File: config.mk
export PLATFORM = ihp-sg13g2
export DESIGN_NAME = cell_pos_reader
export DESIGN_NICKNAME = d
export VERILOG_FILES = /design/src/rtl/md_cell_pkg.sv /design/src/rtl/cell_rd_fifo.sv /design/src/rtl/cell_pos_reader.sv
export SDC_FILE = /design/constraint.sdc
export NUM_CORES = 1
export LEC_CHECK = 0
export BUFFER_PORTS_ARGS = -buffer_cell sg13g2_buf_1
export CORE_AREA = 18 18 383 386
export DETAILED_ROUTE_END_ITERATION = 16
export DIE_AREA = 0 0 401 404
export PLACE_DENSITY = 0.58
export SYNTH_ARGS = -nofsm -noshare
export SYNTH_HDL_FRONTEND = slang
export SYNTH_HIERARCHICAL = 1
export SYNTH_SLANG_ARGS = --single-unit
File: constraint.sdc
create_clock -name clk -period 1.7 [get_ports clk]
set_clock_uncertainty 0.15 [all_clocks]
set_input_delay 0.255 -clock clk [delete_from_list [all_inputs] [get_ports clk]]
set_output_delay 0.255 -clock clk [all_outputs]
set_load 0.01 [all_outputs]
File: src/rtl/md_cell_pkg.sv
// Shared FSM state type, memory latency and FIFO sizing for the cell position reader.
package md_cell_pkg;

  typedef enum logic [2:0] {
    IDLE,
    RD_CNT,
    WAIT_CNT,
    STREAM,
    DRAIN,
    FINISH
  } state_t;

  localparam int RD_LATENCY = 2;
  localparam int FIFO_DEPTH = 4;
  localparam int OCC_W      = $clog2(FIFO_DEPTH + 1);

  // Slots already committed: reads still in the memory pipe plus words parked in the FIFO.
  function automatic logic [OCC_W:0] credit_use(input logic [OCC_W-1:0] inflight,
                                                input logic [OCC_W-1:0] occ);
    return {1'b0, inflight} + {1'b0, occ};
  endfunction

endpackage

File: src/rtl/cell_rd_fifo.sv
// Synchronous show-ahead FIFO with occupancy; head word visible while not empty, zero when empty.
// Push into a full FIFO is refused, so the writer must hold credits against DEPTH.
module cell_rd_fifo #(
  parameter int WIDTH = 8,
  parameter int DEPTH = 4,
  localparam int AW = (DEPTH > 1) ? $clog2(DEPTH) : 1,
  localparam int OW = $clog2(DEPTH + 1)
) (
  input  logic             clk,
  input  logic             rst_n,
  input  logic             push,
  input  logic [WIDTH-1:0] push_data,
  input  logic             pop,
  output logic [WIDTH-1:0] pop_data,
  output logic             empty,
  output logic [OW-1:0]    occupancy
);

  logic [WIDTH-1:0] store [DEPTH];
  logic [AW-1:0]    wptr_q;
  logic [AW-1:0]    rptr_q;
  logic             wr_en;
  logic             rd_en;

  function automatic logic [AW-1:0] bump(input logic [AW-1:0] p);
    return (p == AW'(DEPTH - 1)) ? '0 : p + AW'(1);
  endfunction

  assign empty    = (occupancy == '0);
  assign wr_en    = push && (occupancy != OW'(DEPTH));
  assign rd_en    = pop && !empty;
  assign pop_data = empty ? '0 : store[rptr_q];

  always_ff @(posedge clk) begin
    if (wr_en) begin
      store[wptr_q] <= push_data;
    end
  end

  always_ff @(posedge clk or negedge rst_n) begin
    if (!rst_n) begin
      wptr_q    <= '0;
      rptr_q    <= '0;
      occupancy <= '0;
    end else begin
      if (wr_en) wptr_q <= bump(wptr_q);
      if (rd_en) rptr_q <= bump(rptr_q);
      occupancy <= occupancy + OW'(wr_en) - OW'(rd_en);
    end
  end

endmodule

File: src/rtl/cell_pos_reader.sv
// Reads the particle count at cell address 0, then streams addresses 1..count as {index, last, position} words; first word 3 cycles after first read.
// Reads are credit-limited against the 4-entry FIFO so out_ready stalls never drop data; CELL_POS_RD_CLAMP_EN clamps oversize counts and sets count_err.
module cell_pos_reader
  import md_cell_pkg::*;
#(
  parameter int DATA_WIDTH   = 96,
  parameter int ADDR_WIDTH   = 8,
  parameter int PARTICLE_NUM = 220
) (
  input  logic                  clk,
  input  logic                  rst_n,
  input  logic                  start,
  output logic                  busy,
  output logic                  done,
  output logic [ADDR_WIDTH-1:0] mem_address,
  output logic                  mem_rden,
  output logic                  mem_wren,
  input  logic [DATA_WIDTH-1:0] mem_q,
  output logic                  out_valid,
  input  logic                  out_ready,
  output logic [DATA_WIDTH-1:0] out_data,
  output logic [ADDR_WIDTH-1:0] out_index,
  output logic                  out_last,
  output logic [ADDR_WIDTH-1:0] particle_count,
  output logic                  count_err
);

  localparam logic [ADDR_WIDTH-1:0] MAX_ADDR  = ADDR_WIDTH'(PARTICLE_NUM - 1);
  localparam logic [1:0]            WAIT_LAST = 2'(RD_LATENCY - 1);
  localparam logic [OCC_W:0]        DEPTH_LIM = (OCC_W + 1)'(FIFO_DEPTH);

  typedef struct packed {
    logic                  last;
    logic [ADDR_WIDTH-1:0] index;
    logic [DATA_WIDTH-1:0] data;
  } entry_t;

  state_t                state_q;
  state_t                state_d;
  logic [ADDR_WIDTH-1:0] addr_q;
  logic [ADDR_WIDTH-1:0] addr_d;
  logic [ADDR_WIDTH-1:0] last_addr_q;
  logic [ADDR_WIDTH-1:0] ret_idx_q;
  logic [ADDR_WIDTH-1:0] raw_cnt;
  logic [ADDR_WIDTH-1:0] new_count;
  logic [1:0]            wait_q;
  logic [1:0]            wait_d;
  logic [RD_LATENCY-1:0] rd_pipe_q;
  logic [OCC_W-1:0]      inflight;
  logic [OCC_W-1:0]      occ;
  logic                  over;
  logic                  credit_ok;
  logic                  issue;
  logic                  cnt_load;
  logic                  push;
  logic                  pop;
  logic                  fifo_empty;
  logic                  drain_ok;
  entry_t                push_entry;
  entry_t                head;

  assign raw_cnt = mem_q[ADDR_WIDTH-1:0];
  assign over    = (raw_cnt > MAX_ADDR);

`ifdef CELL_POS_RD_CLAMP_EN
  assign new_count = over ? MAX_ADDR : raw_cnt;

  always_ff @(posedge clk or negedge rst_n) begin
    if (!rst_n) begin
      count_err <= 1'b0;
    end else if (cnt_load && over) begin
      count_err <= 1'b1;
    end
  end
`else
  assign new_count = raw_cnt;
  assign count_err = 1'b0;
`endif

  always_comb begin
    inflight = '0;
    for (int i = 0; i < RD_LATENCY; i++) begin
      inflight = inflight + OCC_W'(rd_pipe_q[i]);
    end
  end

  assign credit_ok = (credit_use(inflight, occ) < DEPTH_LIM);
  assign issue     = (state_q == STREAM) && credit_ok;
  assign push      = rd_pipe_q[RD_LATENCY-1];
  assign pop       = out_valid && out_ready;
  // The last word may leave in the same cycle the scan is judged drained.
  assign drain_ok  = (inflight == '0) &&
                     ((occ == '0) || ((occ == OCC_W'(1)) && pop));

  assign mem_rden    = (state_q == RD_CNT) || issue;
  assign mem_address = issue ? addr_q : '0;
  assign mem_wren    = 1'b0;
  assign busy        = (state_q != IDLE);
  assign done        = (state_q == FINISH);

  always_comb begin
    state_d  = state_q;
    addr_d   = addr_q;
    wait_d   = wait_q;
    cnt_load = 1'b0;
    case (state_q)
      IDLE: begin
        if (start) state_d = RD_CNT;
      end
      RD_CNT: begin
        wait_d  = '0;
        state_d = WAIT_CNT;
      end
      WAIT_CNT: begin
        if (wait_q == WAIT_LAST) begin
          cnt_load = 1'b1;
          addr_d   = ADDR_WIDTH'(1);
          state_d  = (raw_cnt == '0) ? FINISH : STREAM;
        end else begin
          wait_d = wait_q + 2'd1;
        end
      end
      STREAM: begin
        if (issue) begin
          if (addr_q == last_addr_q) state_d = DRAIN;
          else                       addr_d  = addr_q + ADDR_WIDTH'(1);
        end
      end
      DRAIN: begin
        if (drain_ok) state_d = FINISH;
      end
      FINISH: begin
        state_d = IDLE;
      end
      default: begin
        state_d = IDLE;
      end
    endcase
  end

  always_ff @(posedge clk or negedge rst_n) begin
    if (!rst_n) begin
      state_q   <= IDLE;
      addr_q    <= '0;
      wait_q    <= '0;
      rd_pipe_q <= '0;
    end else begin
      state_q   <= state_d;
      addr_q    <= addr_d;
      wait_q    <= wait_d;
      rd_pipe_q <= {rd_pipe_q[RD_LATENCY-2:0], issue};
    end
  end

  // Returned words arrive in issue order, so a running index tags them.
  always_ff @(posedge clk or negedge rst_n) begin
    if (!rst_n) begin
      particle_count <= '0;
      last_addr_q    <= '0;
      ret_idx_q      <= '0;
    end else if (cnt_load) begin
      particle_count <= new_count;
      last_addr_q    <= over ? MAX_ADDR : raw_cnt;
      ret_idx_q      <= ADDR_WIDTH'(1);
    end else if (push) begin
      ret_idx_q <= ret_idx_q + ADDR_WIDTH'(1);
    end
  end

  always_comb begin
    push_entry.data  = mem_q;
    push_entry.index = ret_idx_q;
    push_entry.last  = (ret_idx_q == particle_count);
  end

  cell_rd_fifo #(
    .WIDTH ($bits(entry_t)),
    .DEPTH (FIFO_DEPTH)
  ) u_fifo (
    .clk       (clk),
    .rst_n     (rst_n),
    .push      (push),
    .push_data (push_entry),
    .pop       (pop),
    .pop_data  (head),
    .empty     (fifo_empty),
    .occupancy (occ)
  );

  assign out_valid = !fifo_empty;
  assign out_data  = head.data;
  assign out_index = head.index;
  assign out_last  = head.last;

endmodule

# Word level (Yosys, flattened, before mapping)
# Memory sizes are Yosys's and may differ from the RTL's.
# Cells that the tools add are included.
totals:
  reg_bits: 46
  input_bits: 100
  out_inout_bits: 127
  memories: 1
  wordCells: 85
  ram_bits: 420
classes:
  n_eq_ne: 19
  n_reduce_logical: 20
  muxes: 24
  n_addsub: 9
  order_cmp: 2
memory_table:
  columns: ["name", "depth", "width", "read_ports", "rd_clocked_by_memory_dff", "write_ports", "line", "rtl"]
  rows:
  - ["u_fifo.store", 4, 105, 1, 0, 1, "cell_rd_fifo.sv:19", "logic [WIDTH-1:0] store [DEPTH];"]
ops:
  columns: ["op", "n"]
  rows:
  - ["$mux 105", 1]
  - ["$mux 8", 7]
  - ["$mux 3", 6]
  - ["$add 8x1->8 const B", 2]
  - ["$eq 8x8->1", 2]
  - ["$pmux 8 s2", 1]
  - ["$pmux 3 s5", 1]
  - ["$ne 2x2->1 const B", 6]
  - ["$logic_not 3->1", 3]
  - ["$gt 8x8->1 const B", 1]
  - ["$logic_not 8->1", 1]
  - ["$add 2x1->2 const B", 3]
  - ["$eq 3x1->1 const B", 2]
  - ["$eq 3x2->1 const B", 2]
  - ["$eq 3x3->1 const B", 2]
  - ["$logic_and 1x1->1", 6]
  - ["$mux 2", 3]
  - ["$reduce_bool 2->1", 3]
  - ["$reduce_and 5->1", 1]
  - ["$add 2x3->4", 1]
  - ["$eq 2x2->1 const B", 2]
  - ["$lt 4x3->1 const B", 1]
  - ["$mux 1", 4]
  - ["$pmux 2 s2", 1]
  - ["other kinds (11)", 12]

# Longest topological paths before layout
# Gate-level depths: netlist (run 1).
depth:
  depth_word: 8
  ltp_mapped: 12
  ltp_nobuf: 6

# Hierarchy
# The synthesis (run 1) kept the hierarchy.
by_module_without_submodules:
  columns: ["mod", "area_per_inst_um2", "n_inst", "seq_area_each_um2", "cells_per_inst"]
  rows:
  - ["cell_rd_fifo", 35974.1, 1, 20918.2, 1189]
  - ["cell_pos_reader", 3772.1, 1, 1812.6, 224]

# Least setup slack after synthesis (run 1)
# Ideal clock, no wire load.
synth_path:
  path_kind: "flip-flop to flip-flop"
  startpoint: "register u_fifo.occupancy[1]"
  endpoint: "register u_fifo.occupancy[1]"
  path_buffers: 6
  t_required_ps: 1431
  period_less_slack_ps: 1514
  path_slack_ps: 186
  path_stages_with_launch: 13
  t_arrival_ps: 1244
  setup_time_ps: 119
  cell_sequence: "dfrbpq_1 > buf_16 > nor3_1 > buf_2 > buf_8 > buf_2 > nor2b_1 > buf_2 > nor2b_1 > and2_1 > buf_1 > o21ai_1 > nor2b_1"
synth_between:
  elab_chain_len: 5
  word_cells_on_any_way: 8
  classes_between: "add/sub (2); eq/ne (1); reduce/logical (5)"
synth_rtl:
  columns: ["item", "line", "rtl"]
  rows:
  - ["from (decl)", "cell_rd_fifo.sv:16", "output logic [OW-1:0] occupancy"]
  - ["from (signal assigned)", "cell_rd_fifo.sv:48", "occupancy <= occupancy + OW'(wr_en) - OW'(rd_en);"]
  - ["$logic_not 3->1", "cell_rd_fifo.sv:29", "assign empty = (occupancy == '0);"]
  - ["named net fifo_empty", "cell_pos_reader.sv:57", "logic fifo_empty;"]
  - ["$logic_not 1->1", "cell_pos_reader.sv:190", "assign out_valid = !fifo_empty;"]
  - ["$logic_and 1x1->1", "cell_pos_reader.sv:90", "assign pop = out_valid && out_ready;"]
  - ["named net pop", "cell_pos_reader.sv:56", "logic pop;"]
  - ["$logic_and 1x1->1", "cell_rd_fifo.sv:31", "assign rd_en = pop && !empty;"]
  - ["$sub 3x1->3", "cell_rd_fifo.sv:48", null]
# The timed path passes the listed nets, and every way through them passes these cells.
# A chain may end at the register's enable or synchronous reset.

# Worst setup path after layout (run 1)
layout_path:
  startpoint: "register u_fifo.rptr_q[0]"
  endpoint: "output out_data[30]"
layout_between:
  elab_chain_len: 2
layout_rtl:
  columns: ["item", "line", "rtl"]
  rows:
  - ["from (decl)", "cell_rd_fifo.sv:21", "logic [AW-1:0] rptr_q;"]
  - ["from (signal assigned)", "cell_rd_fifo.sv:47", "if (rd_en) rptr_q <= bump(rptr_q);"]
  - ["$mem_v2 4x105", null, null]
  - ["$mux 105", "cell_rd_fifo.sv:32", "assign pop_data = empty ? '0 : store[rptr_q];"]
  - ["to (decl)", "cell_pos_reader.sv:21", "output logic [DATA_WIDTH-1:0] out_data,"]
# No other way between the ends.

==> impl_results.md, run 1 <==
- Cells after Synth: 1413
- Slew @ Worst Pin: 0.313 ns
- Period utilization: 98.8%
- Max Freq: 596 MHz
- CP Launch Type: flop
- R2r setup slk: 0.20 ns
- Synth warnings: 4
- CTS tree: done
- Register-to-Register Path Depth: 7
- Fill cells: 7886
- Global route total overflow: 0
- CP Class: reg2out
- Multi-input gate area: 15000 sq um
- Failing checks: max-fanout violations
- Outcome: finished, violations left
- Fin nets: 2439
- HP Class: in2reg
- Starting Density: 29.8%
- Area Growth Syn to Fin: 27.9%
- Largest net degree at the start of global routing: 17
- Final Hold Vio Count: 0
- Clock Sinks: 464
- Crit path time final: 1.68 ns
- Slew Viols, Final: 0
- CP Capture Type: output port
- Slew HR: 87.5%
- Crit path DAT: 1.27 ns
- Placed insts: 2142
- GRT Overall Usage: 6.14%
- Max-fanout violation count: 1
- Setup-failing EPs final: 0
- Final HPWL DP: 56700 um
- Port buffer count: 224
- Most used DFF post-synth: dfrbpq_1
- Seq/Total Area, Yosys: 57.2%
- Synth cell types: 38
- Core Footprint: 134000 sq um
- Critical Path Source: u_fifo/rptr_q[0]$_DFFE_PN0P_
- Max Fanout on Critical Path: 8
- CTS Buf Count: 75
- H-Tree Depth: 4
- Final WL: 76300 um
- Worst-path clk slew: 0.02 ns
- Maximum VDD drop: 0.0306 V
- Worst r2r src: rd_pipe_q[1]$_DFF_PN0_
- CTS root buffer: buf_16
- DR vias/cell: 5.57
- CTS Buffer Depth: 3
- Leak: 5590 nW
- Initial antenna violation count: 1
- Die W: 401 um
- Max Cap Violations: 0
- CP Data Required Time: 1.29 ns
- Io pins: 227
- Fin cells: 2343
- Remaining DRCs: 0
- Routability congestion estimate from global placement: 0.506
- Fin util: 38.1%
- Wirelength per Cell: 32.6 um
- Reg-to-Reg End: u_fifo/store[1][17]$_DFFE_PP_
- Flops & latches, synth: 464
- Storage cell area: 22700 sq um
- Router iterations before antenna repair: 4
- Ant diodes: 0
- DRT antenna net count: 0
- Global-route wire length before repair: 115000 um
- Synth Cell Area: 39700 sq um
- Avg Cell Area, Syn: 28.1 sq um
- Rows: 97
- Die Y: 404 um
- RSZ-0062 raised after global routing: true
- Cell Area, Placed: 44200 sq um
- Tapcell Cnt: 0
- Power Density: 1060 nW/um^2
- Area of the die: 162000 sq um
- Vias: 13054
- Vias in the first global route: 15109
- Non-Filler Cell Area, Final: 50800 sq um
- Iter 0 DRT Violations: 541
- Worst Setup EP: out_data[30]
- Share of post-route cells with drive strength above 1: 15.5%
- Clock Latency Late Sink: 0.33 ns
==> cells in the mapped netlist (11+ instances only) <==
master    instances  area, sq um
buf_16           20          907
a21oi_1          11         99.8
xor2_1           15          218
and2_1           16          145
mux4_1          105         4000
nor2_1           25          181
nor2b_1         111         1010
nand2_1          17          123
dfrbpq_1        464        22700
o21ai_1          13          118
buf_2            26          236
mux2_1          436         7910
inv_1            15         81.6
xnor2_1          13          189
buf_8            34          802
buf_1            12         87.1
nand3_1          18          163
==> routing by layer <==
metal / GRT usage (%) / wire [um] / up-vias
Metal1: - / - / 7044
Metal2: 13.8 / 38700 / 5904
Metal3: 10.9 / 36800 / 97
Metal4: 0 / 736 / 9
Metal5: 0 / 46 / -
==> how the worst min path moves through the flow <==
stage,endpoint,from,slack (ns),depth (start not counted)
floorplan,rd_pipe_q[1]$_DFF_PN0_,rd_pipe_q[0]$_DFF_PN0_,0.05,0
CTS,particle_count[6]$_DFFE_PN0P_,mem_q[6],0.02,2
global placement,rd_pipe_q[1]$_DFF_PN0_,rd_pipe_q[0]$_DFF_PN0_,0.07,0
detailed placement,rd_pipe_q[1]$_DFF_PN0_,rd_pipe_q[0]$_DFF_PN0_,0.07,0
global route,u_fifo/store[0][57]$_DFFE_PP_,mem_q[57],0.04,2
finish,u_fifo/store[0][57]$_DFFE_PP_,mem_q[57],0.06,2
==> sequential cells by signal, summed over array words and instances, names as in the netlist <==
signal,flops
last_addr_q,6
state_q,3
rd_pipe_q,2
u_fifo/wptr_q,2
u_fifo/rptr_q,2
u_fifo/occupancy,3
wait_q,2
particle_count,8
addr_q,8
ret_idx_q,8
u_fifo/store,420
==> per-stage QoR <==
stage	setup TNS [ns]	setup slack, ns	power (mW)	hold WS, ns
after floorplan	0	0.186	37.1	0.0543
after global placement	0	0.176	41.3	0.0682
after detailed placement	0	0.115	41.6	0.0745
after CTS	-1.56	-0.0629	53.6	0.0240
after global routing	-5.07	-0.108	56.5	0.0397
final	0	0.0208	53.9	0.0643
==> critical path, cell delays in order, from the launching register on <==
cell and delay, ns:
dfrbpq_2 0.21, buf_16 0.10, buf_16 0.09, buf_4 0.10
buf_16 0.07, mux4_1 0.21, nor2b_2 0.09, buf_2 0.08
==> power breakdown <==
group	switching (mW)	internal, mW
Clock	3.47	6.92
Combinational	7.36	12.1
Sequential	1.90	22.1
==> repair_timing <==
action | CTS | global route
setup buffers | 21 | 11
gates cloned | 0 | 0
gates resized for setup | 153 | 102
pin swaps | 12 | 2
endpoints found under the setup margin | 110 | 111
hold endpoints to repair | 346 | 0
hold buffers | 88 | 0
==> logic make-up (layout without fill, tap and decap cells) <==
logic type | after synthesis | after routing | synth area share [%]
buf+inv | 115 | 625 | 5.61
flops | 464 | 464 | 57.2
simple gates | 227 | 227 | 5.23
mux | 541 | 541 | 30.0
other cells | 2 | 422 | 0.0365
compound gates | 36 | 36 | 0.940
xor+xnor | 28 | 28 | 1.02
==> layout make-up <==
type / instances / share of cell area [%]
sequential: 464 / 44.7
multi-input combinational: 832 / 29.5
timing repair buffer: 529 / 12.4
clock buffer: 81 / 7.23
tie: 422 / 6.02
inverter: 15 / 0.161
==> placed cells by master (no fill, tap or decap), drive strengths merged <==
cell type	Yosys	routed
and3	2	2
nand2b	7	7
a21oi	13	13
nand3	18	18
or2	2	2
mux4	105	105
a22oi	2	2
a221oi	2	2
buf	100	522
nor2	27	27
dlygate4sd3	0	88
tiehi	1	420
o21ai	13	13
dfrbpq	464	464
a21o	6	6
mux2	436	436
nor2b	113	113
xor2	15	15
and4	4	4
nor4	5	5
nor3	8	8
and2	16	16
nand2	19	19
tielo	1	2
inv	15	15
xnor2	13	13
nand4	6	6
Power figures use the tool's default switching activity.
==> run 2: changes to the inputs <==
PLACE_DENSITY = 0.59   (was 0.58)
clock period = 1.43 ns   (was 1.7 ns; I/O delays follow)
==> impl_results.md, run 2 (synthesized netlist as in run 1, its figures left out) <==
- CP Launch Type: flop
- CP Capture Type: flop
- DRT antenna net count: 0 (unchanged)
- Worst r2r src: u_fifo/occupancy[0]$_DFF_PN0_
- Max Cap Violations: 0 (unchanged)
- Slew Viols, Final: 0 (unchanged)
- HP Class: in2reg
- CTS root buffer: buf_16
- Initial antenna violation count: 1 (unchanged)
- Remaining DRCs: 0 (unchanged)
- Share of post-route cells with drive strength above 1: 21.8% (+6.3 points)
- Power Density: 1270 nW/um^2 (+20%)
- Worst-path clk slew: 0.03 ns (about the same)
- CTS Buf Count: 75 (unchanged)
- Max FFs per register: 420 (unchanged)
- Routability congestion estimate from global placement: 0.507 (+0.36%)
- Crit path DAT: 1.73 ns (+0.46 ns)
- CP Data Required Time: 1.49 ns (+0.20 ns)
- Starting Density: 29.8% (unchanged)
- Crit path time final: 1.66 ns
- Slew @ Worst Pin: 0.263 ns (-0.0499 ns)
- Failing checks: max-fanout violations, negative setup slack
- Period utilization: 116%
- Setup TNS: -18.86 ns (-18.86 ns)
- Leak: 5470 nW (-2.3%)
- Final Hold Vio Count: 0 (unchanged)
- Fin nets: 2521 (+3.4%)
- Reg-to-Reg End: rd_pipe_q[0]$_DFF_PN0_
- Wirelength per Cell: 32.9 um (+1.0%)
- Vias: 13523 (+3.6%)
- Setup-failing EPs final: 148 (+148)
- Core Footprint: 134000 sq um (unchanged)
- Tapcell Cnt: 0 (unchanged)
- Io pins: 227 (unchanged)
- Rows: 97 (unchanged)
- Port buffer count: 224 (unchanged)
- Fill cells: 7636 (-3.2%)
- Pre-CTS WS: 0.00257 ns (-0.113 ns)
- Max Fanout on Critical Path: 8 (unchanged)
- Die W: 401 um (unchanged)
- Final HPWL DP: 58700 um (+3.5%)
- Top reg by flops: u_fifo/store
- Clock Latency Late Sink: 0.33 ns (about the same)
- Final WL: 79800 um (+4.6%)
- Final setup margin: -0.233 ns (-0.254 ns)
- Register-to-Register Path Depth: 15 (+8)
- Maximum VDD drop: 0.0439 V (+43%)
- CP Class: reg2reg
- Die Y: 404 um (unchanged)
- Largest net degree at the start of global routing: 17 (unchanged)
- Worst Setup EP: rd_pipe_q[0]$_DFF_PN0_
- R2r setup slk: -0.23 ns (-0.43 ns)
- Area of the die: 162000 sq um (unchanged)
- Ant diodes: 0 (unchanged)
- Commonest non-fill, non-tap cell in the layout: dfrbpq_1
- Hold-critical path depth: 4 (+2)
- Max-fanout violation count: 1 (unchanged)
- Slew HR: 89.5% (+2.0 points)
- Iter 0 DRT Violations: 505 (-6.7%)
- Global-route wire length before repair: 118000 um (+2.4%)
- DR vias/cell: 5.58 (about the same)
- Global route total overflow: 0 (unchanged)
- Vias in the first global route: 15335 (+1.5%)
- CTS Buffer Depth: 3 (unchanged)
- Clock Sinks: 464 (unchanged)
- Max Freq: 601 MHz
- Router iterations before antenna repair: 5 (+1)
- GRT Overall Usage: 6.30% (+0.16 points)
- CTS tree: done
- RSZ-0062 raised after global routing: true
- Critical Path Source: u_fifo/occupancy[0]$_DFF_PN0_
- H-Tree Depth: 4 (unchanged)
- Area Growth Syn to Fin: 37.7%
- Fin util: 41.0% (+2.9 points)
- Commonest cells after routing, fill and taps aside: dfrbpq_1 (452), mux2_1 (436), tiehi (420), buf_1 (187), buf_16 (156)
- Outcome: finished, violations left
run 2: cell count changes in the layout (fill, tap and decap cells not counted), moves of 21 or more:
cell,change
buf_2,+21
buf_16,+60
buf_8,+51
nor2b_2,+29
nor2b_1,-29
buf_1,-48
run 2: worst max-delay path: stages (launching register included):
cell,delay [ns]
dfrbpq_1,0.17
buf_2,0.08
o21ai_1,0.13
nand2_2,0.07
a21o_2,0.16
nor2_2,0.13
buf_1,0.10
buf_1,0.06
buf_1,0.07
buf_1,0.07
buf_1,0.07
buf_1,0.06
buf_1,0.06
buf_1,0.06
buf_1,0.06
buf_1,0.06
run 2: through the flow:
stage / power (mW) / hold slack [ns] / area [sq um] / std cells
after CTS: 67.1 / 0.0190 / 52800 / 2375
after global routing: 72.5 / 0.0372 / 54700 / 2425
after detailed placement: 51.2 / 0.0989 / 45600 / 2173
after global placement: 50.8 / 0.104 / 45600 / 2173
after floorplan: 44.1 / 0.0543 / 42800 / 1833
final: 69.4 / 0.0835 / 54700 / 2425
run 2: repair_timing:
action | 4_1_cts | 5_1_grt
pin swaps | 13 | 15
hold buffers | 91 | 0
setup buffers | 33 | 59
hold endpoints to repair | 356 | 0
endpoints found under the setup margin | 191 | 458
gates resized for setup | 288 | 191
run 2: final cells by class:
class | count | area, sq um | area share [%]
sequential | 464 | 22800 | 41.6
inverter | 15 | 96.2 | 0.176
timing repair buffer | 611 | 10000 | 18.4
tie | 422 | 3060 | 5.60
clock buffer | 81 | 3670 | 6.71
multi-input combinational | 832 | 15100 | 27.6
run 2: metal layers:
metal	GRT usage, %	wire [um]	share of wire [%]
Metal4	0.0690	817	1.0
Metal5	0	21	0.026
Metal2	14.3	41500	52
Metal3	11.1	37500	47
run 2: how the worst min path moves through the flow:
stage / start / slack (ns) / to
final: mem_q[0] / 0.08 / last_addr_q[0]$_DFFE_PN0P_
after global routing: mem_q[0] / 0.04 / last_addr_q[0]$_DFFE_PN0P_
after CTS: mem_q[0] / 0.02 / last_addr_q[0]$_DFFE_PN0P_
after detailed placement: rd_pipe_q[0]$_DFF_PN0_ / 0.1 / rd_pipe_q[1]$_DFF_PN0_
after global placement: rd_pipe_q[0]$_DFF_PN0_ / 0.10 / rd_pipe_q[1]$_DFF_PN0_
after floorplan: rd_pipe_q[0]$_DFF_PN0_ / 0.05 / rd_pipe_q[1]$_DFF_PN0_
run 2: where the power goes:
group | switching, mW | internal (mW) | total [mW]
combinational | 9.82 | 18.6 | 28.4
sequential | 2.27 | 26.3 | 28.6
clock | 4.13 | 8.22 | 12.4
total | 16.2 | 53.1 | 69.4
==> run 3: changes to the inputs <==
PLACE_DENSITY = 0.58   (was 0.59)
clock period = 2 ns   (was 1.43 ns; I/O delays follow)
==> impl_results.md, run 3 (synthesized netlist as in run 1, its figures left out) <==
- Final setup margin: 0.120 ns (+0.353 ns)
- HP Class: in2reg
- Slew HR: 80.3% (-9.2 points)
- Router iterations before antenna repair: 4 (-1)
- Total internal power: 33.4 mW (-37%)
- Die W: 401 um (unchanged)
- Largest net degree at the start of global routing: 17 (unchanged)
- Crit path DAT: 1.43 ns (-0.30 ns)
- CTS tree: done
- Final HPWL DP: 57200 um (-2.5%)
- Global-route wire length before repair: 114000 um (-3.3%)
- Hold-critical path depth: 2 (-2)
- Port buffer count: 224 (unchanged)
- Register-to-Register Path Depth: 6 (-9)
- Sw Share: 24.0% (+0.58 points)
- Min-delay src: mem_q[95]
- Clock Sinks: 464 (unchanged)
- Reg-to-Reg End: u_fifo/store[2][69]$_DFFE_PP_
- Routability congestion estimate from global placement: 0.502 (-1.0%)
- RSZ-0062 raised after global routing: true
- CP Launch Type: flop
- Remaining DRCs: 0 (unchanged)
- Combinational Power Share: 33.4% (-7.6 points)
- Crit-path slowest cell: mux4_1
- Max Cap Violations: 0 (unchanged)
- Die Y: 404 um (unchanged)
- Area of the die: 162000 sq um (unchanged)
- Initial antenna violation count: 0 (-1)
- CTS Buffer Depth: 3 (unchanged)
- Iter 0 DRT Violations: 481 (-4.8%)
- Ant diodes: 0 (unchanged)
- Global route total overflow: 0 (unchanged)
- Clock Latency Late Sink: 0.33 ns (about the same)
- CTS root buffer: buf_16
- Pre-CTS WS: 0.284 ns (+0.282 ns)
- CP Data Required Time: 1.55 ns (+0.06 ns)
- Max-fanout violation count: 1 (unchanged)
- Power Density: 904 nW/um^2 (-29%)
- CTS Buf Count: 75 (unchanged)
- Sw power: 10.5 mW (-35%)
- Io pins: 227 (unchanged)
- Top reg by flops: u_fifo/store
- Vias in the first global route: 14631 (-4.6%)
- Core Footprint: 134000 sq um (unchanged)
- Seq pwr share: 46.5% (+5.3 points)
- CP Class: reg2out
- DR vias/cell: 5.65 (+1.3%)
- Crit-path max cell delay: 0.28 ns (+0.11 ns)
- WHS: 0.0587 ns (-0.0248 ns)
- Wirelength per Cell: 33.7 um (+2.3%)
- Slew Viols, Final: 0 (unchanged)
- Clk network pwr share: 20.1% (+2.3 points)
- Commonest non-fill, non-tap cell in the layout: dfrbpq_1
- Worst-path clk slew: 0.02 ns (about the same)
- CP delay by family, top: buffers and inverters
- Rows: 97 (unchanged)
- Vias: 12733 (-5.8%)
- Area Growth Syn to Fin: 22.3%
- Max FFs per register: 420 (unchanged)
- Setup-failing EPs final: 0 (-100%)
- Outcome: finished, violations left
- Leak: 5670 nW (+3.7%)
- Share of post-route cells with drive strength above 1: 8.03% (-14 points)
- Period utilization: 94.0%
- DRT antenna net count: 0 (unchanged)
- Failing checks: max-fanout violations
- Maximum VDD drop: 0.0139 V (-68%)
- Worst r2r src: u_fifo/occupancy[1]$_DFF_PN0_
- CP Capture Type: output port
- Final Hold Vio Count: 0 (unchanged)
- Crit path buffers/inverters: 4 (-7)
- Max Freq: 532 MHz
- R2r setup slk: 0.37 ns (+0.60 ns)
- Final WL: 75900 um (-4.9%)
- Slew @ Worst Pin: 0.495 ns (+0.232 ns)
- GRT Overall Usage: 6.10% (-0.19 points)
- Crit path time final: 1.88 ns
- Fin nets: 2351 (-6.7%)
- Critical-path cell list: buf_8 -> buf_4 -> buf_2 -> mux4_1 -> nor2b_1 -> buf_1
- Commonest cells after routing, fill and taps aside: dfrbpq_1 (464), mux2_1 (436), tiehi (420), buf_1 (309), nor2b_1 (111)
- Starting Density: 29.8% (unchanged)
- Hold worst-path end: u_fifo/store[3][95]$_DFFE_PP_
- Tapcell Cnt: 0 (unchanged)
- Max Fanout on Critical Path: 7 (-1)
- H-Tree Depth: 4 (unchanged)
## run 3: cell types whose count changed in the layout (fill, tap and decap cells not counted), moves of 7 or more
cell and change:
nor2b_2 -80, buf_2 -110, nor2b_1 +80, dlygate4sd3_1 -46
buf_8 -68, buf_1 +122, dfrbpq_1 +12, buf_16 -75
dfrbpq_2 -12, buf_4 +7
## run 3: layout make-up
type                            instances  area [sq um]
Clock buffer                           81          3670
Fill cell                            8065         85000
Inverter                               15          81.6
Multi-Input combinational cell        832         14800
Sequential cell                       464         22700
Tie cell                              422          3060
Timing Repair Buffer                  441          4280
## run 3: worst register-to-register path, stage by stage (launching register included)
cell	delay, ns
dfrbpq_1	0.23
nor2_2	0.07
nand2_2	0.05
and4_1	0.49
buf_8	0.20
buf_4	0.14
mux2_1	0.17
## run 3: per-stage QoR
stage / TNS (ns) / cells / power, mW / utilization, % / instance area, sq um
after floorplan: 0 / 1833 / 31.5 / - / 42800
after global placement: 0 / 2128 / 35.1 / 33.0 / 44100
after detailed placement: 0 / 2128 / 35.3 / 33.0 / 44100
after CTS: 0 / 2254 / 44.4 / 36.3 / 48500
after global routing: -0.186 / 2255 / 46.2 / 36.4 / 48600
final: 0 / 2255 / 43.9 / 36.4 / 48600
## run 3: worst max path at each step
stage / startpoint / end / slack (ns) / depth (start not counted)
after global routing: u_fifo/rptr_q[0]$_DFFE_PN0P_ / out_data[19] / -0.04 / 6
after detailed placement: u_fifo/occupancy[0]$_DFF_PN0_ / u_fifo/store[2][73]$_DFFE_PP_ / 0.28 / 6
after global placement: u_fifo/occupancy[1]$_DFF_PN0_ / u_fifo/store[2][71]$_DFFE_PP_ / 0.30 / 6
after floorplan: u_fifo/occupancy[1]$_DFF_PN0_ / u_fifo/occupancy[1]$_DFF_PN0_ / 0.49 / 12
final: u_fifo/rptr_q[0]$_DFFE_PN0P_ / out_data[16] / 0.12 / 6
after CTS: u_fifo/rptr_q[0]$_DFFE_PN0P_ / out_data[30] / 0.0005 / 6
## run 3: power by group through the flow
stage | logic (mW) | registers (mW) | clock network, mW
2_1_floorplan | 11.6 | 19.9 | 0
3_3_place_gp | 14.6 | 20.4 | 0
3_5_place_dp | 14.7 | 20.6 | 0
4_1_cts | 14.9 | 20.5 | 8.98
5_1_grt | 16.0 | 20.8 | 9.35
6_report | 14.7 | 20.4 | 8.81
## run 3: per-layer routing
layer	up-vias	GRT usage (%)	share of wire (%)	wire length, um
Metal1	6876	-	-	-
Metal3	81	10.8	48	36400
Metal4	0	0	0.59	449
Metal2	5776	13.9	52	39100
Metal5	-	0	0	0
## run 3: repair_timing
action / 4_1_cts / 5_1_grt
cloned: 0 / 0
hold buffers: 45 / 0
setup buffers: 0 / 1
pin swaps: 0 / 1
endpoints found under the hold margin: 138 / 0
setup endpoints to repair: 31 / 68
gates resized for setup: 11 / 13
